==> src/rtl/mem_port_arbiter.sv <==
// Arbitrates a fetch port and a data port onto one memory port, data first,
// one transaction at a time, with a bounded wait that aborts a stuck memory.
module mem_port_arbiter #(
    parameter int ADDR_W  = 32,
    parameter int DATA_W  = 32,
    parameter int TIMEOUT = 255
) (
    input  logic              clk,
    input  logic              rst,

    // Requester handshake: req is raised and held until the one-cycle ack.
    // req is only sampled in IDLE, so dropping it after the grant does not
    // cancel the transaction; it still completes and the ack still pulses.
    input  logic              i_req,
    input  logic [ADDR_W-1:0] i_addr,
    output logic              i_ack,
    output logic [DATA_W-1:0] i_rdata,

    input  logic              d_req,
    input  logic              d_rw,
    input  logic [1:0]        d_size,
    input  logic [ADDR_W-1:0] d_addr,
    input  logic [DATA_W-1:0] d_wdata,
    output logic              d_ack,
    output logic [DATA_W-1:0] d_rdata,

    output logic              mem_enable,
    output logic              mem_rw,
    output logic [1:0]        mem_access_size,
    output logic [ADDR_W-1:0] mem_addr,
    output logic [DATA_W-1:0] mem_din,
    input  logic [DATA_W-1:0] mem_dout,
    input  logic              mem_busy,

    output logic              grant_d,
    output logic              timeout_err,
    output logic [1:0]        state_o
);

    localparam int CNT_W = (TIMEOUT < 1) ? 1 : $clog2(TIMEOUT + 1);
    localparam logic [CNT_W-1:0] CNT_LAST = CNT_W'(TIMEOUT - 1);
    localparam logic [1:0] SIZE_WORD = 2'b10;

    typedef enum logic [1:0] {
        IDLE  = 2'd0,
        ISSUE = 2'd1,
        WAIT  = 2'd2,
        RESP  = 2'd3
    } state_t;

    state_t              state_q,   state_d;
    logic [CNT_W-1:0]    cnt_q,     cnt_d;
    logic                grant_d_q, grant_d_d;
    logic [ADDR_W-1:0]   addr_q,    addr_d;
    logic                rw_q,      rw_d;
    logic [1:0]          size_q,    size_d;
    logic [DATA_W-1:0]   wdata_q,   wdata_d;
    logic [DATA_W-1:0]   i_rdata_q, i_rdata_d;
    logic [DATA_W-1:0]   d_rdata_q, d_rdata_d;
    logic                terr_q,    terr_d;

    always_ff @(posedge clk) begin
        if (rst) begin
            state_q   <= IDLE;
            cnt_q     <= '0;
            grant_d_q <= 1'b0;
            addr_q    <= '0;
            rw_q      <= 1'b0;
            size_q    <= '0;
            wdata_q   <= '0;
            i_rdata_q <= '0;
            d_rdata_q <= '0;
            terr_q    <= 1'b0;
        end else begin
            state_q   <= state_d;
            cnt_q     <= cnt_d;
            grant_d_q <= grant_d_d;
            addr_q    <= addr_d;
            rw_q      <= rw_d;
            size_q    <= size_d;
            wdata_q   <= wdata_d;
            i_rdata_q <= i_rdata_d;
            d_rdata_q <= d_rdata_d;
            terr_q    <= terr_d;
        end
    end

    always_comb begin
        state_d   = state_q;
        cnt_d     = cnt_q;
        grant_d_d = grant_d_q;
        addr_d    = addr_q;
        rw_d      = rw_q;
        size_d    = size_q;
        wdata_d   = wdata_q;
        i_rdata_d = i_rdata_q;
        d_rdata_d = d_rdata_q;
        terr_d    = terr_q;

        case (state_q)
            IDLE: begin
                if (d_req) begin
                    grant_d_d = 1'b1;
                    addr_d    = d_addr;
                    rw_d      = d_rw;
                    size_d    = (d_size == 2'b11) ? SIZE_WORD : d_size;
                    wdata_d   = d_wdata;
                    state_d   = ISSUE;
                end else if (i_req) begin
                    grant_d_d = 1'b0;
                    addr_d    = i_addr;
                    rw_d      = 1'b0;
                    size_d    = SIZE_WORD;
                    wdata_d   = '0;
                    state_d   = ISSUE;
                end
            end

            ISSUE: begin
                cnt_d   = '0;
                state_d = WAIT;
            end

            WAIT: begin
                if (!mem_busy) begin
                    // A write ack always returns zero data to the data port.
                    if (grant_d_q) begin
                        d_rdata_d = rw_q ? '0 : mem_dout;
                    end else begin
                        i_rdata_d = mem_dout;
                    end
                    state_d = RESP;
                end else if (cnt_q == CNT_LAST) begin
                    cnt_d  = cnt_q + CNT_W'(1);
                    terr_d = 1'b1;
                    if (grant_d_q) begin
                        d_rdata_d = '0;
                    end else begin
                        i_rdata_d = '0;
                    end
                    state_d = RESP;
                end else begin
                    cnt_d = cnt_q + CNT_W'(1);
                end
            end

            RESP: begin
                state_d = IDLE;
            end

            default: begin
                state_d = IDLE;
            end
        endcase
    end

    assign mem_enable      = (state_q == ISSUE);
    assign i_ack           = (state_q == RESP) && !grant_d_q;
    assign d_ack           = (state_q == RESP) &&  grant_d_q;
    assign i_rdata         = i_rdata_q;
    assign d_rdata         = d_rdata_q;
    assign mem_rw          = rw_q;
    assign mem_access_size = size_q;
    assign mem_addr        = addr_q;
    assign mem_din         = wdata_q;
    assign grant_d         = grant_d_q;
    assign timeout_err     = terr_q;
    assign state_o         = state_q;

endmodule

==> config.mk <==
export PLATFORM = ihp-sg13g2
export DESIGN_NAME = mem_port_arbiter
export DESIGN_NICKNAME = d
export VERILOG_FILES = /design/src/rtl/mem_port_arbiter.sv
export SDC_FILE = /design/constraint.sdc
export NUM_CORES = 1
export LEC_CHECK = 0
export ABC_AREA = 1
export BUFFER_PORTS_ARGS = -buffer_cell sg13g2_buf_2
export CAP_MARGIN = 20
export CORE_ASPECT_RATIO = 1.75
export CORE_UTILIZATION = 30
export CTS_CLUSTER_SIZE = 5
export DETAILED_ROUTE_END_ITERATION = 10
export HOLD_SLACK_MARGIN = 0.08
export SLEW_MARGIN = 10
export SYNTH_ARGS = -nofsm -noshare
export SYNTH_HDL_FRONTEND = slang
export SYNTH_SLANG_ARGS = --single-unit
==> constraint.sdc <==
create_clock -name clk -period 1.4 [get_ports clk]
set_input_delay 0 -clock clk [delete_from_list [all_inputs] [get_ports clk]]
set_output_delay 0 -clock clk [all_outputs]
set_load 0.01 [all_outputs]
* Word level (Yosys, flattened, before mapping)
Index checks and enable logic that the tools add are counted.
** Operators by class
- Add/sub/neg operators :: 1
- Eq/ne operators :: 12
- Mux-type cells :: 26
- Reductions and logical operators :: 13
** Operators with widths (count)
- $mux 32 :: 13
- $pmux 8 s2 :: 1
- $mux 2 :: 7
- $add 8x1->8 const B :: 1
- $eq 8x8->1 const B :: 1
- $mux 8 :: 1
- $ne 2x2->1 const B :: 4
- $pmux 2 s4 :: 1
- $reduce_and 4->1 :: 2
- $eq 2x2->1 const B :: 3
- $ne 3x3->1 const B :: 2
- $reduce_and 2->1 :: 3
- $reduce_bool 2->1 :: 3
- $mux 1 :: 3
- $reduce_and 3->1 :: 1
- $eq 2x1->1 const B :: 1
- $logic_and 1x1->1 :: 2
- $logic_not 2->1 :: 1
- $ne 2x1->1 const B :: 1
- $logic_not 1->1 :: 1
** Word-level totals
- Register bits after elaboration :: 143
- Input port bits :: 136
- Output and inout bits :: 138
- Word-level logic and storage cells :: 62

* Depth between registers and ports, before layout
Gate-level depths: netlist of the first run.
- Word-level depth :: 4
- Mapped depth :: 11
- Gate-level depth less buffers :: 9

* Least setup slack after synthesis of the first run
No wires, ideal clock.
- Path kind :: register to register
- Start point :: register cnt_q[4]
- End point :: register d_rdata_q[13] (netlist: d_rdata[13])
- Library setup time :: 0.117 ns
- Arrival time :: 0.916 ns
- Required time :: 1.283 ns
- Path slack :: 0.367 ns
- Stages on the path, launching flop included :: 11
- Path buffers :: 2
- Period minus slack after synthesis :: 1.033 ns
- Cells stage by stage :: dfrbpq_1 nand2_2 nor2_2 nand2_2 nand2_2 buf_8 nand2_2 nor2_2 buf_8 nand2_2 nor2b_1
** Between the ends
- Longest elaborated chain between the ends :: 3
- Elaborated cells between the ends (all ways) :: 4
- Classes of those cells :: eq/ne (3); reduce/logical (1)
** RTL lines
- from (decl) :: line 52 : logic [CNT_W-1:0] cnt_q, cnt_d;
- from (signal assigned) :: line 76 : cnt_q <= cnt_d;
- $eq 8x8->1 (*) :: line 133 : end else if (cnt_q == CNT_LAST) begin
- $ne 2x2->1 (no line) / $ne 2x1->1 (equally long branches)
- $reduce_and 4->1 (no line) (*)
- to (signal assigned) :: line 83 : d_rdata_q <= d_rdata_d;
- to (decl) :: line 59 : logic [DATA_W-1:0] d_rdata_q, d_rdata_d;
Mark *: on every way between the ends. The rest lies on a longest branch, timed or not.
A chain may end at the register's enable or synchronous reset.

* Final worst setup path of the first run
- Start point :: input port d_req
- End point :: register addr_q[14] (netlist: mem_addr[14])
** Between the ends
- Longest elaborated chain between the ends :: 2
- Elaborated cells between the ends (all ways) :: 3
- Classes of those cells :: mux (1); reduce/logical (2)
** RTL lines
- from (decl) :: line 19 : input logic d_req,
- $reduce_bool 2->1 (no line)
- $reduce_and 2->1 (no line)
- to (signal assigned) :: line 78 : addr_q <= addr_d;
- to (decl) :: line 54 : logic [ADDR_W-1:0] addr_q, addr_d;
Parallel ways exist; a longest one is shown, timed or not.

==> results.txt, run 1 <==
- Worst path required time: 1650 ps
- The path with the worst hold slack has its endpoint at mem_access_size[0]$_SDFFE_PP0P_.
- After clock tree synthesis, the setup repair step added 0 buffers.
- Worst slew slack as a fraction of its limit: 90.1%
- Fraction of synthesized cell area in xor and xnor cells: 0%
- TritonCTS created 49 clock buffers.
- P_leak: around 1500 nW
- The tool flagged a number of max-cap violations equal to 0.
- Broken down by cell family, the worst path's largest delay share belongs to buffers and inverters.
- Clk root buf: sg13g2_buf_8
- The worst hold path begins at d_size[0].
- Of all nets on the critical path, the largest fanout is 8.
- The library cell used most frequently in the layout, excluding fill and tap cells, is sg13g2_buf_2.
- Number of input and output port buffers inserted: 273
- Number of max-fanout violations in the final report: 1
- The top cell types in the final layout, fill and taps aside, are sg13g2_buf_2, sg13g2_nor2_1, sg13g2_dfrbpq_1, sg13g2_tiehi, sg13g2_dlygate4sd3_1.
* Outcome: complete, but fails checks
* TritonCTS sink count: 143
- Entering global routing, the biggest net connects 17 pins.
- Of the synthesized area, sequential elements account for 54.7%.
- Detailed placement HPWL: 27500 microns
- Worst-case setup margin in the final layout: 129 ps
- Filler Cells Inserted: 2415
- Setup total negative slack on the finished layout was measured at 0 ps.
- TritonCTS built the clock tree.
- Vertical die dimension: 308 microns
- Ranked by total cell area, the synthesized netlist is headed by sg13g2_dfrbpq_1, sg13g2_nor2_1, sg13g2_nand2_1, sg13g2_a21oi_1, sg13g2_nand4_1.
- Maximum root-to-sink buffer count: 3
- The critical path contains buffers and inverters numbering 5 combined.
- Area share of the largest cell type after synthesis: between 50% and 60%
* Worst Path Arrival: about 1500 ps
* Global-route wire length before repair: 55700 microns
* Detail-routed net length per standard cell: 24.7 microns
- Across every metal layer, demand over resource in global routing totals between 8 and 9%.
- Die W: 191 microns
- DRT Pass-1 Iters: 5
* Number of diodes: 0
- Proportion of synthesized area in mux cells: 0%
- Max Slew Vio Count: 0
* Register clock-pin slew on the reported worst setup and hold paths: 30 ps
- Number of cells traversed by the worst register-to-register path: 10
- Of the cells placed in the final design, the portion with a size suffix greater than 1 is approximately a quarter.
- Flop and latch count out of synthesis: 143
- Largest family of logic cells by synthesized area: simple AND/OR/NAND/NOR gates
- The flow inserted 0 tap cells.
- Fin crit period: 1270 ps
- Cell depth of the worst hold path: 4
- Total congestion overflow after global routing: 0
- Kind of start point of the critical path: input pin
- Weighted congestion at the end of routability-driven global placement: between 0.5 and 0.6
- Floorplan die area: 59000 sq um
- For this block, the routed nets add up to 36900 microns of wire.
* Worst Setup End Kind: flop
- Worst-path cell with the longest stage delay: sg13g2_dlygate4sd3_1
- The mapped netlist covers 12800 sq um.
- Vias in the first global route: roughly 7800
- The synthesized design spends more area on one cell type than any other, namely sg13g2_dfrbpq_1.
* Simple-gate share of the synthesized area: 28.2%
- Dividing the detail-routed via count by the number of cells gives 5.10.
* DRC violations left: 0
- Final hold violation count: 0
* Violated checks: fanout limit
- Power density cells: roughly 600 nW/um^2
- Vias: around 7600
* Delay contributed by the slowest stage of the critical path: 400 ps
- The critical path in this run is classified as input pin to flop.
- Worst Tran Pin Value: 248 ps
- Final ANT Viol Nets: 0
- The netlist uses 23 different library cells.
- The region available for standard cell placement spans 41900 sq um.
- At the later pin of the worst-skew pair, clock insertion delay measures approximately 370 ps.
- OpenSTA, run right after detailed placement, puts the worst setup slack at ~170 ps.
* Area fraction in compound gates after synthesis: 10.6%
* Worst path cell trace: dlygate4sd3_1 -> buf_2 -> buf_1 -> buf_1 -> nor2b_1 -> a21oi_1 -> dlygate4sd3_1 -> a21oi_1
- In this run the critical register-to-register path is launched from cnt_q[4]$_SDFFE_PP0P_.
- After synthesis, the mean cell area works out to 15.5 sq um.
- Across the VDD grid, the largest voltage drop is 11.8 mV.
- Synthesis produced 826 cells.
* Capture instance of the worst register-to-register path: d_rdata[9]$_SDFFE_PP0P_
- For this run, the number of Yosys warnings is 1.
- In this run the number of H-tree levels came out at 5.
- Compared with the post-synthesis result, the final layout area differs by 60.6%.
- Initial antenna violation count: 0
- Row cnt: 71
- In this run the worst hold path is classified as input pin to flop.
* Number of nets at the end of the flow: 1614
- Fmax achieved: 787 MHz
- Layout Skew: roughly 6.8 ps
- Logic depth of the worst setup path including buffers: 8
- The initial utilization of the core area, before any placement, comes to roughly 31%.
- Setup violations remaining at the end of the flow were counted as 0.
- Setup repair after global routing left no endpoint under its margin.
* Fraction of the cycle the final worst path needs: ~91%
* Flop-to-flop setup slack: roughly 170 ps
* Number of design-rule violations left by the first detailed-router iteration: 387
* Ports: 274
==> worst reg2reg max path, delay by kind of cell (launching register included) <==
| family | cells | stage delay [ps] |
|---|---|---|
| DFF | 1 | 200 |
| buffers and inverters | 2 | 250 |
| and+or+nand+nor | 8 | 650 |
==> cells in the mapped netlist, drive strengths merged <==
master  count
tiehi       1
a22oi      34
nor2b      46
inv        31
a21oi      71
nor3        5
o21ai      35
and2        3
dfrbpq    143
nand4      53
nand3      37
nand2b      1
nor2      154
nand2     139
a221oi      2
buf        71
==> sequential cells by signal (all words and copies together) (netlist names), 2 cells and up <==
name and flops:
mem_addr 32, d_rdata 32, cnt_q 8, mem_din 32
state_o 2, mem_access_size 2, i_rdata 32
==> cell families after synthesis <==
logic type,Yosys count
simple gates,438
buf+inv,102
other cells,1
compound gates,142
flops,143
==> routing by layer <==
metal | wire length, microns | share of wire, % | GRT usage, % | vias up
Metal5 | 0 | 0 | 0 | -
Metal2 | 20600 | 56 | 22.1 | 3388
Metal1 | - | - | - | 4042
Metal4 | 1090 | 3.0 | 0.202 | 0
Metal3 | 15100 | 41 | 12.2 | 169
==> power by group <==
group          switching (W)  internal [W]
logic               0.000732      0.000732
clock network        0.00153       0.00342
registers          0.0000985       0.00587
==> worst max-delay path by stage <==
stage | start | end | slack [ps]
3_3_place_gp | cnt_q[4]$_SDFFE_PP0P_ | i_rdata[5]$_SDFFE_PP0P_ | 210
6_report | d_req | mem_addr[14]$_SDFFE_PP0P_ | 130
4_1_cts | grant_d$_SDFFE_PP0P_ | d_ack | 40
2_1_floorplan | cnt_q[4]$_SDFFE_PP0P_ | d_rdata[13]$_SDFFE_PP0P_ | 370
5_1_grt | cnt_q[4]$_SDFFE_PP0P_ | i_rdata[5]$_SDFFE_PP0P_ | 0.1
3_5_place_dp | cnt_q[0]$_SDFFE_PP0P_ | d_rdata[9]$_SDFFE_PP0P_ | 170
==> layout make-up <==
cell class	count	area (sq um)	share of cell area, %
Sequential cell	143	7010	34.0
Timing Repair Buffer	530	5810	28.2
Multi-Input combinational cell	580	4980	24.2
Clock buffer	49	1500	7.31
Tie cell	143	1040	5.04
Inverter	31	172	0.837
Clock inverter	15	81.6	0.397
==> stage by stage <==
stage / cells / cell area, sq um / total power, W / util [%] / hold slack, ps
after global placement: 1289 / 16700 / 0.00717 / 40.0 / 204
after floorplan: 968 / 13800 / 0.00660 / - / 136
after CTS: 1491 / 20600 / 0.0124 / 49.1 / 170
after detailed placement: 1289 / 16700 / 0.00719 / 40.0 / 205
final: 1491 / 20600 / 0.0124 / 49.2 / 208
after global routing: 1491 / 20600 / 0.0129 / 49.2 / 162
==> what timing repair did <==
action | in CTS | in global routing
endpoints found under the setup margin | 0 | 2
hold endpoints to repair | 143 | 0
resized for setup | 0 | 3
hold buffers | 138 | 0
Power figures use the tool's default switching activity.
==> run 2: changes to the inputs <==
--- a/config.mk
+++ b/config.mk
@@ -13,6 +13,7 @@
 export CTS_CLUSTER_SIZE = 5
 export DETAILED_ROUTE_END_ITERATION = 10
 export HOLD_SLACK_MARGIN = 0.08
+export RECOVER_POWER = 50
 export SLEW_MARGIN = 10
 export SYNTH_ARGS = -nofsm -noshare
 export SYNTH_HDL_FRONTEND = slang
==> results.txt, run 2 (synthesized netlist as in run 1, its figures left out) <==
- Setup TNS: 0 ps
- Number of buffers inserted during clock tree synthesis: 49
- Routed Wire Length: between 30000 and 40000 microns
- Weighted congestion at the end of routability-driven global placement: just under 0.6
* Number of input and output port buffers inserted: 273
* Power density cells: 607 nW/um^2
* Register clock-pin slew on the reported worst setup and hold paths: 30 ps
* Fraction of the cycle the final worst path needs: 93.2%
- Detailed placement HPWL: 27500 microns
- Hold Slack: 208 ps
* Layout cell share with drive strength beyond 1: approximately 15%
- Clk root buf: sg13g2_buf_8
- Derived from the worst setup path, the maximum achievable clock frequency is about 770 MHz.
- Measured along the y axis, the die boundary spans 308 microns.
- For this block, the initial DRC count from the detailed router was 453.
* Worst path required time: around 1700 ps
- During I/O placement, the number of pins put on the boundary was 274.
- Global-route wire length before repair: around 56000 microns
- Worst-path cell with the longest stage delay: sg13g2_dlygate4sd3_1
* Layout Skew: roughly 6.9 ps
- The number of global-route vias before repair came to 7770.
- Fraction of power consumed by combinational cells: 11.5%
- Post-Route Utilization: 48.6%
* Delay contributed by the slowest stage of the critical path: 390 ps
- Critical Path Fanout Max: 8
- TritonCTS sink count: 143
* Largest net degree at the start of global routing: 17
- The die covers 59000 sq um.
- Global routing finished with a remaining overflow of 0.
- Worst Path Arrival: approximately 1600 ps
- The worst setup path is launched from an input pin.
- For this floorplan the total number of well-tap instances is 0.
- TritonCTS clock tree: built
- Post-CTS timing repair inserted 0 buffers for setup.
* Sequential share of power: 48.4%
- Clock latency on the worst-skew pair, taken at its later pin, is about 370 ps.
- For the pin with the worst max-slew slack, the measured transition is 273 ps.
- DRT Pass-1 Iters: 5
- In this run, placement finished with an instance count of between 1000 and 1500.
- Setup repair after global routing missed its margin: no
- Leaving out fill and tap cells, the most frequent cell in the layout is sg13g2_buf_1.
- Worst Path Class, Setup: input pin to flop
- Switching share of total power: 19.1%
- HP Class: input pin to flop
- VDD sags by at most 11.8 mV.
- Clock network fraction of total power: 40.2%
* Outcome: complete, but fails checks
- The repair_antennas step left the layout with diodes totalling 0.
- Detail-routed net length per standard cell: 24.7 microns
- The max-fanout violation count is 1.
- Setup violations remaining at the end of the flow were counted as 0.
* Fin crit period: ~1300 ps
- The clock passes through at most 3 buffers.
- Core region area: 41900 sq um
- Headroom to the max-slew limit came out at 89.1%.
- The routed layout has around 7700 vias.
- In this run the static leakage power is 1490 nW.
* Final hold violation count: 0
* Final cell count without fillers: roughly 1500
* Worst Setup End Kind: flop
- DR vias/cell: 5.13
* Worst path cell trace: dlygate4sd3_1 -> buf_1 -> buf_1 -> buf_1 -> nor2b_1 -> a21oi_1 -> dlygate4sd3_1 -> a21oi_1
- Max Slew Vio Count: 0
- Crit-path most repeated cell: sg13g2_buf_1
- DRC violations left: 0
- In the final design database the tool counted 1614 nets.
- The count of nets left with antenna violations once routing finished came out at 0.
* H-tree depth: 5
- Internal power of the cells: 0.00997 W
* Delay-heaviest family, CP: buffers and inverters
- Together, buffers and inverters on the worst path number 5.
- For this configuration, the core starts out at a cell density of 30.6%.
- Before CTS, the worst setup slack after placement is around 170 ps.
* Violated checks: fanout limit
* Initial antenna violation count: 0
* Reported net switching power: roughly 0.0024 W
- In this run the horizontal extent of the chip is between 150 and 200 microns.
- Row cnt: 71
- Syn-to-layout area delta: 58.6%
* Combined global-route utilization of all metal layers: 8.36%
* Max-cap violations: 0
- Worst-case setup margin in the final layout: 95.4 ps
* Commonest cells after routing, fill and taps aside: sg13g2_buf_1, sg13g2_nor2_1, sg13g2_buf_2
## run 2: changes by cell type in the layout (fill, tap and decap cells not counted)
cell / before / now
sg13g2_buf_1: 96 / 231
sg13g2_inv_1: 44 / 45
sg13g2_nor2_1: 147 / 148
sg13g2_inv_2: 2 / 1
sg13g2_nor2_2: 7 / 6
sg13g2_buf_2: 283 / 148
## run 2: path summary, 6_finish.rpt
| check | end | slack, ps | from | cells past startpoint |
|---|---|---|---|---|
| setup reg to reg | grant_d$_SDFFE_PP0P_ | 140 | state_o[1]$_SDFFE_PP0P_ | 6 |
| hold / removal | mem_din[29]$_SDFFE_PP0P_ | 210 | d_wdata[29] | 4 |
| setup / recovery | mem_addr[14]$_SDFFE_PP0P_ | 100 | d_req | 8 |
| hold reg to reg | timeout_err$_SDFFE_PP0P_ | 290 | timeout_err$_SDFFE_PP0P_ | 2 |
## run 2: area by class of cell
class / count / area, sq um
tie cells: 143 / 1040
flip-flops and latches: 143 / 7010
inverters: 31 / 171
multi-input cells: 580 / 4970
fillers: 2491 / 21500
clock buffers: 49 / 1500
clock inverters: 15 / 81.6
repair buffers: 530 / 5560
## run 2: repair_timing
item                                    in CTS  in global routing
hold buffers                               138                  0
hold endpoints to repair                   143                  0
endpoints found under the setup margin       0                  2
resized for setup                            0                  3
## run 2: per-layer routing
layer	wire length [microns]	global-route usage, %	up-vias	part of all wire [%]
Metal1	-	-	4044	-
Metal2	20500	22.1	3437	56
Metal3	15200	12.2	172	41
Metal4	1040	0.202	0	2.8
Metal5	0	0	-	0
## run 2: per-stage QoR
| stage | area, sq um | total power, W |
|---|---|---|
| after CTS | 20600 | 0.0124 |
| after detailed placement | 16700 | 0.00719 |
| after global routing | 20300 | 0.0128 |
| final | 20300 | 0.0123 |
| after floorplan | 13800 | 0.00660 |
| after global placement | 16700 | 0.00717 |
## run 2: worst register-to-register path: stages, from the launching register on
cell	delay, ps
sg13g2_dfrbpq_1	220
sg13g2_nor2_2	110
sg13g2_nor2b_1	140
sg13g2_inv_1	170
sg13g2_nand2_1	70
sg13g2_a21oi_1	60
sg13g2_dlygate4sd3_1	380
## run 2: power groups by stage
stage	combinational, W	clock, W	sequential (W)
after floorplan	0.000563	0	0.00604
after global placement	0.00117	0	0.00600
after detailed placement	0.00118	0	0.00601
after CTS	0.00144	0.00504	0.00597
after global routing	0.00156	0.00527	0.00598
final	0.00142	0.00495	0.00596
==> run 3: changes to the inputs <==
==> constraint.sdc (replaced) <==
create_clock -name clk -period 1.28 [get_ports clk]
set_input_delay 0 -clock clk [delete_from_list [all_inputs] [get_ports clk]]
set_output_delay 0 -clock clk [all_outputs]
set_load 0.01 [all_outputs]
==> results.txt, run 3 (synthesized netlist as in run 1, its figures left out) <==
- Core region area: 41900 sq um
- Of the total power, the share spent switching nets is 18.9%.
* Number of cells traversed by the worst register-to-register path: 10
- On the final layout, the worst hold slack is 202 ps.
- Worst-skew pair later-pin latency: 370 ps
- Maximum root-to-sink buffer count: 3
* Clk root buf: sg13g2_buf_8
* Combined global-route utilization of all metal layers: approximately 8.3%
- In this run the worst path has a maximum fanout of 8.
* Reported net switching power: around 0.0025 W
- The final layout contains 1615 nets.
- TritonCTS built the clock tree.
* Routed Wire Length: 36600 microns
- Largest net degree at the start of global routing: 17
- Dividing the detail-routed via count by the number of cells gives 5.05.
- Row cnt: 71
* Initial core utilization: between 30% and 40%
- The max-fanout violation count came to 1.
- Post-CTS Repair Setup Buffers: 0
- Max Slew Vio Count: 0
* Most common cell after layout, fill and taps aside: sg13g2_buf_1
* Detail-routed net length per standard cell: about 25 microns
- Layout cell share with drive strength beyond 1: 16.8%
- Final hold violation count: 0
* Total chip power: ~0.013 W
- Setup repair after global routing missed its margin: yes
- Max-cap violations: 0
* Total congestion overflow after global routing: 0
- Worst Path Arrival: roughly 1500 ps
- Commonest cells after routing, fill and taps aside: sg13g2_buf_1, sg13g2_buf_2, sg13g2_nor2_1
* TritonCTS sink count: 143
- Final cell count without fillers: 1492
- Walking the worst path, the cells encountered are dlygate4sd3_1 -> buf_2 -> buf_2 -> buf_1 -> buf_2 -> nor2b_1 -> a21oi_1 -> dlygate4sd3_1 -> a21oi_1.
- In this run, CTS created clock tree buffers numbering 49.
- Detailed placement ended at an HPWL of 27900 microns.
- For this design the ratio of total power to cell area is 661 nW/um^2.
- In this run the worst hold path is classified as input pin to flop.
- Vertical die dimension: 308 microns
- Summed over all failing endpoints, the final setup total negative slack is 0 ps.
- DRC violations left: 0
- Ports: 274
- Setup violations remaining at the end of the flow were counted as 0.
- The routed layout has 7541 vias.
* Number of diodes: 0
- Layout Skew: about 5.3 ps
- Syn-to-layout area delta: 58.9%
- Crit-path most repeated cell: sg13g2_buf_2
- For this run, the top clock speed supported by timing is 818 MHz.
- Post-Route Utilization: about half
- Worst slew slack as a fraction of its limit: 87.4%
* Worst Setup End Kind: flop
* Delay contributed by the slowest stage of the critical path: 390 ps
* Inst Count DP: 1292
- Worst Path Class, Setup: input pin to flop
- STA puts the critical path data required time at 1520 ps.
* Fraction of the cycle the final worst path needs: between 90% and 100%
* Floorplan die area: slightly below 60000 sq um
- P_leak: 1490 nW
- VDD sags by at most 7.24 mV.
- The internal portion of the total power is around 0.011 W.
- The H-tree was split into 5 levels.
- At the pin with the least slew margin, the transition time is 316 ps.
- After the first detailed-routing iteration, the DRC count stood at ~440.
- Weighted congestion at the end of routability-driven global placement: ~0.58
* Cell depth of the worst hold path: 3
- Logic depth of the worst setup path including buffers: 9
* Fin crit period: 1220 ps
- Kind of start point of the critical path: input pin
* Outcome: complete, but fails checks
- From left edge to right edge, the die measures 191 microns.
- The detail route stage leaves a number of antenna-violating nets equal to 0.
- During placement, the flow inserted port buffers numbering 273.
* Violated checks: fanout limit
* Critical path buffer and inverter count: 6
- Per report_power, the combinational group accounts for 11.6% of the total.
* Worst-path cell with the longest stage delay: sg13g2_dlygate4sd3_1
- Sequential share of power: 48.4%
* DRT Pass-1 Iters: 5
- Initial antenna violation count: 0
- Delay-heaviest family, CP: buffers and inverters
- Register clock-pin slew on the reported worst setup and hold paths: ~30 ps
- The number of global-route vias before repair was between 7000 and 8000.
* Tap cell count: 0
- The first global-routing pass estimated 54900 microns of wire.
* Clock network fraction of total power: 40.0%
## run 3: cell types whose count changed in the layout (fill, tap and decap cells not counted), moves of 2 or more
cell                  previous run  this run
sg13g2_buf_4                     2         8
sg13g2_buf_2                   148       161
sg13g2_dlygate4sd3_1           138       136
sg13g2_buf_1                   231       217
sg13g2_buf_8                    44        42
## run 3: final timing paths
| check | start | slack, ps | end |
|---|---|---|---|
| worst max-delay path | d_req | 60 | mem_addr[14]$_SDFFE_PP0P_ |
| worst min-delay path | rst | 200 | mem_din[16]$_SDFFE_PP0P_ |
| worst max register to register | cnt_q[0]$_SDFFE_PP0P_ | 90 | i_rdata[14]$_SDFFE_PP0P_ |
| worst min register to register | timeout_err$_SDFFE_PP0P_ | 300 | timeout_err$_SDFFE_PP0P_ |
## run 3: area by class of cell
type,count,area (sq um)
Clock buffer,49,1500
Clock inverter,15,81.6
Fill cell,2495,21500
Inverter,31,171
Multi-Input combinational cell,580,4980
Sequential cell,143,7010
Tie cell,143,1040
Timing Repair Buffer,531,5580
## run 3: worst reg2reg max path, stage delays in order, from the launching register on
cell and delay (ps):
sg13g2_dfrbpq_1 200, sg13g2_inv_2 30, sg13g2_nand2_1 60, sg13g2_nor2_2 70
sg13g2_nand2_2 60, sg13g2_nand2_2 90, sg13g2_nand2_2 80, sg13g2_nor2_2 140
sg13g2_buf_1 200, sg13g2_nor2_1 60, sg13g2_nor2_1 70
## run 3: through the flow
stage | instance area, sq um | worst slack, ps
after detailed placement | 16800 | 24.5
after global placement | 16800 | 41.5
final | 20400 | 57.9
after global routing | 20400 | -20.9
after floorplan | 13800 | 247
after CTS | 20600 | 4.79
## run 3: routing by layer
layer / GRT usage (%) / wire length [microns] / vias up / share of wire (%)
Metal5: 0 / 19 / - / 0.052
Metal1: - / - / 4056 / -
Metal4: 0.179 / 1160 / 2 / 3.2
Metal2: 22.2 / 20700 / 3298 / 56
Metal3: 11.8 / 14800 / 185 / 40
## run 3: timing repair
item / CTS / global route
hold buffers: 136 / 0
setup endpoints to repair: 0 / 77
resized for setup: 0 / 13
endpoints found under the hold margin: 143 / 0
## run 3: power groups by stage
stage	combinational (W)	clock, W	sequential, W
2_1_floorplan	0.000616	0	0.00660
3_3_place_gp	0.00130	0	0.00657
3_5_place_dp	0.00131	0	0.00657
4_1_cts	0.00159	0.00546	0.00653
5_1_grt	0.00172	0.00570	0.00655
6_report	0.00156	0.00538	0.00652
